## src/rtl/play_core.sv

```systemverilog
// play_core: streams one chunk of 16-bit samples from SRAM to the codec.
// Each word is read from SRAM and held in a buffer. It is handed to the codec
// on the next sample slot, and then the next word is fetched.
//
// Handshakes:
//   SRAM read: o_sram_rd is a level valid. It stays high with a stable
//   o_sram_addr until i_sram_ack returns the data. The ack may arrive in the
//   same cycle as the request. If an abort happens in that cycle, the ack is
//   ignored.
//   Codec: i_dac_req is a one-cycle request for a sample. A consumed request
//   is answered one cycle later by an o_dac_valid pulse, which lands in the
//   same cycle that o_dac_data changes.
module play_core #(
    parameter int unsigned CHUNK_WORDS = 23'h100000
) (
    input  logic        i_clk,
    input  logic        i_rst_n,
    input  logic        play_start,
    input  logic [22:0] play_addr,
    input  logic        play_speed,
    input  logic        play_pause,
    input  logic        play_stop,
    output logic        play_done,
    output logic [22:0] o_sram_addr,
    output logic        o_sram_rd,
    input  logic        i_sram_ack,
    input  logic [15:0] i_sram_data,
    input  logic        i_dac_req,
    output logic [15:0] o_dac_data,
    output logic        o_dac_valid,
    output logic        o_busy,
    output logic [2:0]  o_dbg_state
);

    typedef enum logic [2:0] {
        ST_IDLE     = 3'd0,
        ST_FETCH    = 3'd1,
        ST_HOLD     = 3'd2,
        ST_DONE     = 3'd3,
        ST_WAIT_REL = 3'd4
    } state_t;

    // The count is one bit wider than the address, so a whole chunk fits in it.
    // The sum gets one more bit, so the end-of-chunk compare cannot wrap.
    localparam logic [24:0] CHUNK_LIMIT = 25'(CHUNK_WORDS);

    state_t      state_q, state_d;
    logic [22:0] addr_q;
    logic [23:0] cnt_q;
    logic [1:0]  step_q;
    logic [15:0] sample_buf_q;
    logic [15:0] dac_data_q;
    logic        dac_valid_q;

    logic        do_start;
    logic        do_capture;
    logic        do_consume;
    logic        abort;
    logic [24:0] cnt_sum;

    assign abort   = play_stop || !play_start;
    assign cnt_sum = {1'b0, cnt_q} + 25'(step_q);

    // Next-state logic plus the datapath enables for each state.
    always_comb begin
        state_d    = state_q;
        do_start   = 1'b0;
        do_capture = 1'b0;
        do_consume = 1'b0;
        case (state_q)
            ST_IDLE: begin
                if (play_start) begin
                    do_start = 1'b1;
                    state_d  = ST_FETCH;
                end
            end
            ST_FETCH: begin
                // An abort takes priority, so an ack that arrives with it is dropped.
                if (abort) begin
                    state_d = ST_DONE;
                end else if (i_sram_ack) begin
                    do_capture = 1'b1;
                    state_d    = ST_HOLD;
                end
            end
            ST_HOLD: begin
                // Stop beats a sample request in the same cycle. Pause only holds off consumption.
                if (abort) begin
                    state_d = ST_DONE;
                end else if (i_dac_req && !play_pause) begin
                    do_consume = 1'b1;
                    state_d    = (cnt_sum >= CHUNK_LIMIT) ? ST_DONE : ST_FETCH;
                end
            end
            ST_DONE: begin
                state_d = ST_WAIT_REL;
            end
            ST_WAIT_REL: begin
                // Wait here until start is released, so a held start cannot begin a second run.
                if (!play_start) begin
                    state_d = ST_IDLE;
                end
            end
            default: begin
                state_d = ST_IDLE;
            end
        endcase
    end

    // State register.
    always_ff @(posedge i_clk or negedge i_rst_n) begin
        if (!i_rst_n) begin
            state_q <= ST_IDLE;
        end else begin
            state_q <= state_d;
        end
    end

    // Datapath: latch the start parameters, capture read data and emit samples.
    always_ff @(posedge i_clk or negedge i_rst_n) begin
        if (!i_rst_n) begin
            addr_q       <= 23'd0;
            cnt_q        <= 24'd0;
            step_q       <= 2'd1;
            sample_buf_q <= 16'd0;
            dac_data_q   <= 16'd0;
            dac_valid_q  <= 1'b0;
        end else begin
            dac_valid_q <= do_consume;
            if (do_start) begin
                addr_q <= play_addr;
                step_q <= play_speed ? 2'd2 : 2'd1;
                cnt_q  <= 24'd0;
            end
            if (do_capture) begin
                sample_buf_q <= i_sram_data;
            end
            if (do_consume) begin
                dac_data_q <= sample_buf_q;
                addr_q     <= addr_q + 23'(step_q);
                cnt_q      <= cnt_sum[23:0];
            end
        end
    end

    assign o_sram_rd   = (state_q == ST_FETCH);
    assign o_sram_addr = addr_q;
    assign play_done   = (state_q == ST_DONE);
    assign o_busy      = (state_q != ST_IDLE);
    assign o_dac_data  = dac_data_q;
    assign o_dac_valid = dac_valid_q;
    assign o_dbg_state = state_q;

endmodule

```

## config.mk

```make
export PLATFORM = ihp-sg13g2
export DESIGN_NAME = play_core
export DESIGN_NICKNAME = d
export VERILOG_FILES = /design/src/rtl/play_core.sv
export SDC_FILE = /design/constraint.sdc
export NUM_CORES = 1
export LEC_CHECK = 0
export ABC_AREA = 1
export BUFFER_PORTS_ARGS = -buffer_cell sg13g2_buf_2
export CAP_MARGIN = 25
export CELL_PAD_IN_SITES_DETAIL_PLACEMENT = 1
export CELL_PAD_IN_SITES_GLOBAL_PLACEMENT = 2
export CORE_MARGIN = 20
export CORE_UTILIZATION = 35
export DETAILED_ROUTE_END_ITERATION = 10
export PLACE_DENSITY_LB_ADDON = 0.1
export SKIP_CTS_REPAIR_TIMING = 1
export SYNTH_ARGS = -nofsm -noshare
export SYNTH_HDL_FRONTEND = slang
export SYNTH_SLANG_ARGS = --single-unit
```

## constraint.sdc

```tcl
create_clock -name i_clk -period 2.7 [get_ports i_clk]
set_clock_uncertainty 0.2 [all_clocks]
set_input_delay 0.405 -clock i_clk [delete_from_list [all_inputs] [get_ports i_clk]]
set_output_delay 0.405 -clock i_clk [all_outputs]
set_load 0.01 [all_outputs]
```

==> metrics.cfg, run 1 <==
[layout]
instances_no_fill=646
final.fill_count=1493
antenna_cells=0
final_util_pct=44.70
drive_above_1_share_pct=19.50
seqCellArea_mm2=0.004164
multiInputGateArea_mm2=0.002927
area_growth_pct=23.49
final_nets=684

[setup_path]
cp-start-kind=flop
end_kind=flop
crit_type=flop to flop
arrival_ps=2350
critPathMaxFanout=5
critPathSlowestCell=dfrbpq_1
cpMostUsedCell=nand2_2
critPathBufInv=3
required_ps=2670
r2r_setup_slack_ps=330
crit_family=simple AND/OR/NAND/NOR gates
max_stage_delay_ps=200
crit_chain=inv_1, nor2_1, nand2_1, o21ai_1, nand2_2, nor2_2, nand2_2, nor2b_2, nand2_2, nor2b_2, nand3_1, nor3_2, nand4_1, buf_4, nor3_2, inv_1, nor2b_1, o21ai_1, a21oi_2

[placement]
place.gp.congestion=0.5364
hpwl_um=13610
dp.cells=617
io_buffers=92

[global_routing]
grt_max_degree=17
overflow=0
grt_use_total_pct=6.573
grt_pass1_vias=4030
antenna_found_initial=0
grt_pass1_wl_um=26910

[routing]
detail_route.iter0.violations=161
num_vias=3731
drcViolationCount=0
finalWirelength_um=17020
viasPerCell=5.776
dr.pass1.iters=4
antenna_left=0
wl_per_cell_um=26.35

[sta]
drv_fanout=1
finalHoldViolCount=0
slew_viol_final=0
fin_tns_setup_ps=0
relSlewSlack_pct=88.23
setup_viol=0
grt_setup_unrepaired=no
fmax_mhz=421.1
worst_pin_slew_ps=295.1
final.min_clock_period_ps=2375
post-route-period-util_pct=87.95

[die]
die_area_mm2=0.03533
start_util_pct=36.20
taps=0
coreArea_mm2=0.02117
die-height_um=188.0
die_w_um=188.0
num_rows=38
pin_count=93

[clock_tree]
ctsLongestPathBuffers=2
clk_latency_ps=290
clk_pin_slew_ps=30
clkSinkCount=85
h-tree-depth=4
cts_buffers=17
cts_tree=built
root_buffer=buf_8

[outcome]
violations=fanout limit
outcome=complete, but fails checks

[synth]
synth_area_leaders=dfrbpq_1 (54%), o21ai_1 (6.9%), nand2_1 (6.1%), inv_1 (5.1%), a21oi_1 (5.1%)
seq_area_frac_synth_pct=54.35
yosys-top-cells-count=dfrbpq_1 (85), inv_1 (72), nand2_1 (64), o21ai_1 (58), nor2_1 (50)
yosys_warnings=1
synth_top_area_share_pct=54.35
synth_nets=549
synth.largest_area_cell=dfrbpq_1
syn_area_per_cell_um2=15.26
syn-cell-area_mm2=0.007662
synth_seq_cells=85
ys_types=27
syn_inst=502
synth_ff_type=dfrbpq_1
post-synth-top-count-cell=dfrbpq_1

[flow_run]
drv_cap=0

[pwr]
vdd_drop_max_v=0.008278
leakagePower_nw=724.7
p_per_area_mw_per_mm2=504.0

[hold_path]
hp-class=flop to flop

[final timing paths]
| path | from | endpoint | depth (start not counted) |
|---|---|---|---|
| max | o_sram_addr[0]$_DFFE_PN0P_ | o_sram_addr[20]$_DFFE_PN0P_ | 19 |
| min | o_dac_data[13]$_DFFE_PN0P_ | o_dac_data[13]$_DFFE_PN0P_ | 2 |
| min in group asynchronous | i_rst_n | o_dbg_state[0]$_DFFE_PN0P_ | 1 |
| min reg2reg | o_dac_data[13]$_DFFE_PN0P_ | o_dac_data[13]$_DFFE_PN0P_ | 2 |
| max in group asynchronous | i_rst_n | o_dac_data[5]$_DFFE_PN0P_ | 4 |
| max reg2reg | o_sram_addr[0]$_DFFE_PN0P_ | o_sram_addr[20]$_DFFE_PN0P_ | 19 |
[layer usage]
metal | global-route usage [%] | wire (µm) | vias up
Metal3 | 10.55 | 7629 | 18
Metal5 | 0 | 0 | -
Metal4 | 0 | 47 | 0
Metal2 | 16.39 | 9346 | 1703
Metal1 | - | - | 2010
[flip-flops by register name, indices dropped and copies added (netlist names)]
signal and count:
o_dbg_state 3, o_dac_data 16, o_sram_addr 23, sample_buf_q 16, o_dac_valid 1, cnt_q 24, step_q 2
[metrics by stage]
step / setup WS [ps] / hold WS (ps) / cell area [µm²] / total power, W
global route: 83.78 / 70.11 / 9462 / 0.005020
global placement: 353.4 / 74.44 / 8638 / 0.003466
finish: 325.4 / 88.74 / 9462 / 0.004769
floorplan: 652.4 / 59.73 / 7662 / 0.002999
CTS: 191.1 / 74.47 / 9448 / 0.004830
detailed placement: 225.6 / 78.22 / 8638 / 0.003497
[kinds of logic after synthesis]
group,Yosys count,share of synthesized area (%)
and+or+nand+nor,188,20.65
AOI/OAI and AO/OA,127,15.83
buffers and inverters,93,7.460
DFF,85,54.35
xor gates and xnor gates,9,1.705
[final cells by class]
type                    count  area share [%]
repair buffers            137           12.37
clock inverters            11          0.6328
flip-flops and latches     85           44.01
clock buffers              17           7.919
multi-input cells         324           30.93
inverters                  72           4.142
[layout by cell type, fill, tap and decap left out, types with 2 or more instances in the layout]
cell	n
a21o_1	6
a21oi_1	43
a22oi_1	19
and2_1	2
buf_1	43
buf_16	16
buf_2	93
dfrbpq_1	85
inv_1	83
nand2_1	64
nand2_2	4
nand2b_1	5
nand3_1	21
nand4_1	9
nor2_1	50
nor2b_1	6
nor2b_2	2
nor3_1	16
nor3_2	6
o21ai_1	58
xnor2_1	6
xor2_1	3
[power by group]
part           switching (W)  internal [W]  total, W
registers           0.000199       0.00228   0.00248
logic               0.000557      0.000423  0.000979
clock network       0.000411      0.000898   0.00131
total                0.00117       0.00360   0.00477
[worst min-delay path: stages (launching register included)]
cell and delay [ps]:
dfrbpq_1 170, nand2_1 40, o21ai_1 40
Power figures use the tool's default switching activity.
==> run 2, diff against run 1 <==
--- a/config.mk
+++ b/config.mk
@@ -10,6 +10,7 @@
 export CAP_MARGIN = 25
 export CELL_PAD_IN_SITES_DETAIL_PLACEMENT = 1
 export CELL_PAD_IN_SITES_GLOBAL_PLACEMENT = 2
+export CORE_ASPECT_RATIO = 2
 export CORE_MARGIN = 20
 export CORE_UTILIZATION = 35
 export DETAILED_ROUTE_END_ITERATION = 10
==> run 2 against run 1 <==
Net effect: the flow still finishes with violations (fanout limit); critical path type unchanged; power barely moved; maximum frequency rose by 0.19%; die area is 2.0% higher; sequential power about the same.
==> metrics.cfg, run 2 (synthesized netlist as in run 1, its figures left out) <==
[die]
taps=0  ; unchanged
pin_count=93  ; unchanged
num_rows=54  ; +42%
die_area_mm2=0.03605  ; +2.0%
start_util_pct=36.04  ; -0.16 points
coreArea_mm2=0.02126  ; +0.45%
die_w_um=144.6  ; -23%
die-height_um=249.2  ; +33%

[sta]
relSlewSlack_pct=85.93  ; -2.3 points
fin_tns_setup_ps=0  ; unchanged
grt_setup_unrepaired=no
fmax_mhz=421.9  ; +0.19%
setup_viol=0  ; unchanged
postLayoutSetupSlackWorst_ps=329.9  ; +4.516 ps
post-route-period-util_pct=87.78  ; -0.17 points
worst_pin_slew_ps=352.9  ; +57.83 ps
finalHoldViolCount=0  ; unchanged
slew_viol_final=0  ; unchanged
drv_fanout=1  ; unchanged
final.min_clock_period_ps=2370  ; -4.516 ps

[routing]
finalWirelength_um=17210  ; +1.1%
dr.pass1.iters=4  ; unchanged
antenna_left=0  ; unchanged
detail_route.iter0.violations=140  ; -13%
num_vias=3776  ; +1.2%
viasPerCell=5.854  ; +1.4%
drcViolationCount=0  ; unchanged
wl_per_cell_um=26.68  ; +1.3%

[outcome]
outcome=complete, but fails checks
violations=fanout limit

[clock_tree]
clk_latency_ps=300  ; about the same
clk_pin_slew_ps=30  ; about the same
cts_buffers=17  ; unchanged
h-tree-depth=4  ; unchanged
ctsLongestPathBuffers=2  ; unchanged
cts_tree=built
clkSinkCount=85  ; unchanged
root_buffer=buf_8

[global_routing]
grt_max_degree=17  ; unchanged
grt_pass1_vias=3925  ; -2.6%
antenna_found_initial=0  ; unchanged
overflow=0  ; unchanged
grt_use_total_pct=6.680  ; +0.11 points
grt_pass1_wl_um=26790  ; -0.43%

[pwr]
leakagePower_nw=733.1  ; +1.2%
power_w=0.004774  ; about the same
p_per_area_mw_per_mm2=504.5  ; about the same
vdd_drop_max_v=0.003830  ; -54%

[flow_run]
drv_cap=0  ; unchanged

[setup_path]
cp-start-kind=flop
end_kind=flop
critPathMaxFanout=4  ; -1
crit_type=flop to flop
required_ps=2670  ; about the same
arrival_ps=2340  ; about the same

[layout]
area_growth_pct=23.49  ; unchanged
most-common-layout-cells=buf_2 (93), dfrbpq_1 (85), inv_1 (83), nand2_1 (64), o21ai_1 (58)
largest_register_ffs=24  ; unchanged
top_register=cnt_q
antenna_cells=0  ; unchanged
drive_above_1_share_pct=19.69  ; +0.19 points
final_util_pct=44.50  ; -0.20 points
final_nets=683  ; -0.15%
mostFrequentLayoutCell=buf_2
final.fill_count=1510  ; +1.1%

[placement]
hpwl_um=13840  ; +1.7%
place.gp.congestion=0.5533  ; +3.2%
io_buffers=92  ; unchanged
dp_slack_ps=263.4  ; +37.72 ps

[hold_path]
hp-class=primary input to flop

==> run 2: cell type report <==
cell class	count	area [µm²]	area share, %
Clock buffer	17	749.3	7.919
Clock inverter	11	59.88	0.6328
Inverter	72	391.9	4.142
Multi-Input combinational cell	324	2927	30.93
Sequential cell	85	4164	44.01
Timing Repair Buffer	136	1170	12.37
==> run 2: layer usage <==
layer	wire [µm]	part of all wire (%)	vias to the layer above	GRT usage [%]
Metal5	0	0	-	0
Metal1	-	-	2007	-
Metal3	7340	43	31	9.870
Metal2	9631	56	1738	17.89
Metal4	238	1.4	0	0
==> run 2: critical path, cell delays in order, from the launching register on <==
cell	delay [ps]
dfrbpq_1	180
inv_1	60
nor2_1	110
a21oi_1	120
nor3_2	100
nand4_1	220
nor3_2	150
nand4_1	280
nor3_2	160
nand3_1	200
nor2b_1	110
xnor2_1	120
nor2_1	70
nand2_1	40
nand2_1	50
a21oi_1	70
==> run 2: where the power goes <==
group / internal, W / switching (W)
clock network: 0.000898 / 0.000416
logic: 0.000424 / 0.000556
registers: 0.00228 / 0.000198
total: 0.00360 / 0.00117
==> run 2: worst paths after layout <==
kind | cells past startpoint | end | start | slack [ps]
worst min register to register | 1 | cnt_q[18]$_DFFE_PN0P_ | cnt_q[18]$_DFFE_PN0P_ | 90
worst max register to register | 15 | o_dbg_state[1]$_DFFE_PN0P_ | cnt_q[0]$_DFFE_PN0P_ | 330
worst max-delay path | 15 | o_dbg_state[1]$_DFFE_PN0P_ | cnt_q[0]$_DFFE_PN0P_ | 330
max in group asynchronous | 4 | cnt_q[19]$_DFFE_PN0P_ | i_rst_n | 1500
worst min-delay path | 3 | sample_buf_q[11]$_DFFE_PN0P_ | i_sram_data[11] | 90
min in group asynchronous | 1 | o_dac_data[0]$_DFFE_PN0P_ | i_rst_n | 130
==> run 2: through the flow <==
stage	cell area [µm²]	instances	hold WS [ps]
6_report	9462	645	86.35
3_5_place_dp	8638	616	82.00
3_3_place_gp	8638	616	74.41
5_1_grt	9462	645	57.99
4_1_cts	9448	644	64.18
2_1_floorplan	7662	502	59.73
==> run 3, diff against run 2 <==
--- a/config.mk
+++ b/config.mk
@@ -11,9 +11,9 @@
 export CELL_PAD_IN_SITES_DETAIL_PLACEMENT = 1
 export CELL_PAD_IN_SITES_GLOBAL_PLACEMENT = 2
 export CORE_ASPECT_RATIO = 2
-export CORE_MARGIN = 20
-export CORE_UTILIZATION = 35
+export CORE_UTILIZATION = 38
 export DETAILED_ROUTE_END_ITERATION = 10
+export HOLD_SLACK_MARGIN = 0.1
 export PLACE_DENSITY_LB_ADDON = 0.1
 export SKIP_CTS_REPAIR_TIMING = 1
 export SYNTH_ARGS = -nofsm -noshare
==> constraint.sdc (replaced) <==
create_clock -name i_clk -period 2.8 [get_ports i_clk]
set_clock_uncertainty 0.2 [all_clocks]
set_input_delay 0.42 -clock i_clk [delete_from_list [all_inputs] [get_ports i_clk]]
set_output_delay 0.42 -clock i_clk [all_outputs]
set_load 0.01 [all_outputs]
==> run 3 against run 2 <==
Net effect: sequential power decreased by 4%; critical endpoint is now o_sram_addr[20]$_DFFE_PN0P_; critical path depth increased by 2; the run still ends with fanout limit unresolved; global-route usage increased by 0.84 points; die area decreased by 11%; first-iteration DRC count increased by 54%; clock power decreased by 4%; combinational power decreased by 2.6%.
==> metrics.cfg, run 3 (synthesized netlist as in run 1, its figures left out) <==
[die]
die_w_um=135.4  ; -6.4%
taps=0  ; unchanged
start_util_pct=39.04  ; +3.0 points
coreArea_mm2=0.01962  ; -7.7%
die-height_um=235.8  ; -5.4%
pin_count=93  ; unchanged
num_rows=52  ; -3.7%
die_area_mm2=0.03193  ; -11%

[pwr]
leakagePower_nw=622.4  ; -15%
p_per_area_mw_per_mm2=478.0  ; -5.2%
vdd_drop_max_v=0.004773  ; +25%

[clock_tree]
ctsLongestPathBuffers=2  ; unchanged
h-tree-depth=4  ; unchanged
clkSinkCount=85  ; unchanged
cts_buffers=17  ; unchanged
clk_pin_slew_ps=30  ; about the same
cts_tree=built
clk_latency_ps=290  ; about the same
root_buffer=buf_8

[setup_path]
critPathMaxFanout=5  ; +1
r2r_cells=17  ; +2
r2r_setup_slack_ps=350  ; +20 ps
cp-start-kind=flop
r2r_start=step_q[1]$_DFFE_PN0P_
arrival_ps=2410  ; +70 ps
required_ps=2770  ; +100 ps
crit_type=flop to flop
r2r_end=o_sram_addr[20]$_DFFE_PN0P_
end_kind=flop

[routing]
num_vias=3741  ; -0.93%
viasPerCell=5.720  ; -2.3%
drcViolationCount=0  ; unchanged
finalWirelength_um=17030  ; -1.1%
dr.pass1.iters=4  ; unchanged
antenna_left=0  ; unchanged
highest_layer=Metal4
detail_route.iter0.violations=216  ; +54%
metal4_length_um=268  ; +13%
wl_metal2_um=9667  ; +0.37%
dr_wl_metal3_um=7094  ; -3.4%
wl_per_cell_um=26.04  ; -2.4%

[layout]
final_nets=692  ; +1.3%
top_register=cnt_q
area_growth_pct=25.69
largest_register_ffs=24  ; unchanged
mostFrequentLayoutCell=buf_2
instances_no_fill=654  ; +1.4%
most-common-layout-cells=buf_2 (94), dfrbpq_1 (85), inv_1 (83), nand2_1 (64), o21ai_1 (58)
antenna_cells=0  ; unchanged
stdcell_area_mm2=0.009631  ; +1.8%
drive_above_1_share_pct=19.42  ; -0.27 points

[sta]
finalHoldViolCount=0  ; unchanged
fin_tns_setup_ps=0  ; unchanged
worst_pin_slew_ps=322.2  ; -30.68 ps
worst_hold_slack_ps=89.64  ; +3.287 ps
post-route-period-util_pct=87.36  ; -0.42 points
grt_setup_unrepaired=no
slew_viol_final=0  ; unchanged
final.min_clock_period_ps=2446  ; +75.98 ps
fmax_mhz=408.8  ; -3.1%
relSlewSlack_pct=87.15  ; +1.2 points
drv_fanout=1  ; unchanged
setup_viol=0  ; unchanged

[placement]
hpwl_um=13660  ; -1.3%
place.gp.congestion=0.5042  ; -8.9%
place_area_mm2=0.008626  ; -0.15%
dp.cells=614  ; -0.32%
io_buffers=92  ; unchanged

[global_routing]
grt_pass1_vias=3995  ; +1.8%
grt_use_total_pct=7.518  ; +0.84 points
grt_pass1_wl_um=26720  ; -0.27%
overflow=0  ; unchanged
grt_max_degree=17  ; unchanged
antenna_found_initial=0  ; unchanged

[hold_path]
min_delay_worst_endpoint=o_dac_data[6]$_DFFE_PN0P_
hp-class=flop to flop
hold_path_startpoint=o_dac_data[6]$_DFFE_PN0P_
hold_depth=2  ; -1

[outcome]
outcome=complete, but fails checks
violations=fanout limit

[flow_run]
drv_cap=0  ; unchanged

## run 3: cell count changes in the layout (fill, tap and decap cells not counted), sizes merged
cell	before	now
dlygate4sd3	0	12
buf	153	150
## run 3: worst max path at each step
stage	from	endpoint	slack [ps]	depth (start not counted)
after global routing	o_sram_addr[0]$_DFFE_PN0P_	o_sram_addr[20]$_DFFE_PN0P_	70	18
after CTS	o_sram_addr[0]$_DFFE_PN0P_	o_sram_addr[20]$_DFFE_PN0P_	350	18
after global placement	o_sram_addr[0]$_DFFE_PN0P_	o_sram_addr[22]$_DFFE_PN0P_	420	19
final	step_q[1]$_DFFE_PN0P_	o_sram_addr[20]$_DFFE_PN0P_	350	17
after detailed placement	step_q[1]$_DFFE_PN0P_	o_sram_addr[20]$_DFFE_PN0P_	340	17
after floorplan	o_sram_addr[0]$_DFFE_PN0P_	o_sram_addr[20]$_DFFE_PN0P_	750	19
## run 3: per-layer routing
metal,vias up,GRT usage [%]
Metal1,2030,-
Metal2,1677,19.75
Metal3,34,11.12
Metal4,0,0.05734
Metal5,-,0
## run 3: critical path, stage by stage (launching register included)
cell and delay, ps:
dfrbpq_1 220, xor2_1 160, nand2_1 70, o21ai_1 90, nand2_2 80, nor2_2 70, nand2_2 70, nor2b_2 80
nand2_2 70, nor2b_2 90, nand3_1 160, nor3_2 150, nand4_1 300, nor3_2 230, inv_1 80, nor2b_1 70
o21ai_1 80, a21oi_2 70
## run 3: power by group
| part | internal [W] | total [W] | switching, W |
|---|---|---|---|
| clock network | 0.000866 | 0.00127 | 0.000399 |
| logic | 0.000418 | 0.000955 | 0.000537 |
| registers | 0.00220 | 0.00238 | 0.000185 |
## run 3: through the flow
| stage | setup slack [ps] | power [W] | util (%) |
|---|---|---|---|
| after floorplan | 752.4 | 0.002892 | - |
| after global placement | 424.1 | 0.003324 | 43.95 |
| after detailed placement | 339.4 | 0.003364 | 43.95 |
| after CTS | 346.1 | 0.004646 | 48.08 |
| after global routing | 73.00 | 0.004839 | 49.08 |
| final | 353.9 | 0.004604 | 49.08 |
## run 3: final cells by class
class                      count  area, µm²
clock inverter                11      59.88
sequential                    85       4164
inverter                      72      391.9
timing repair buffer         145       1339
clock buffer                  17      749.3
fill                        1378       9994
multi-input combinational    324       2927
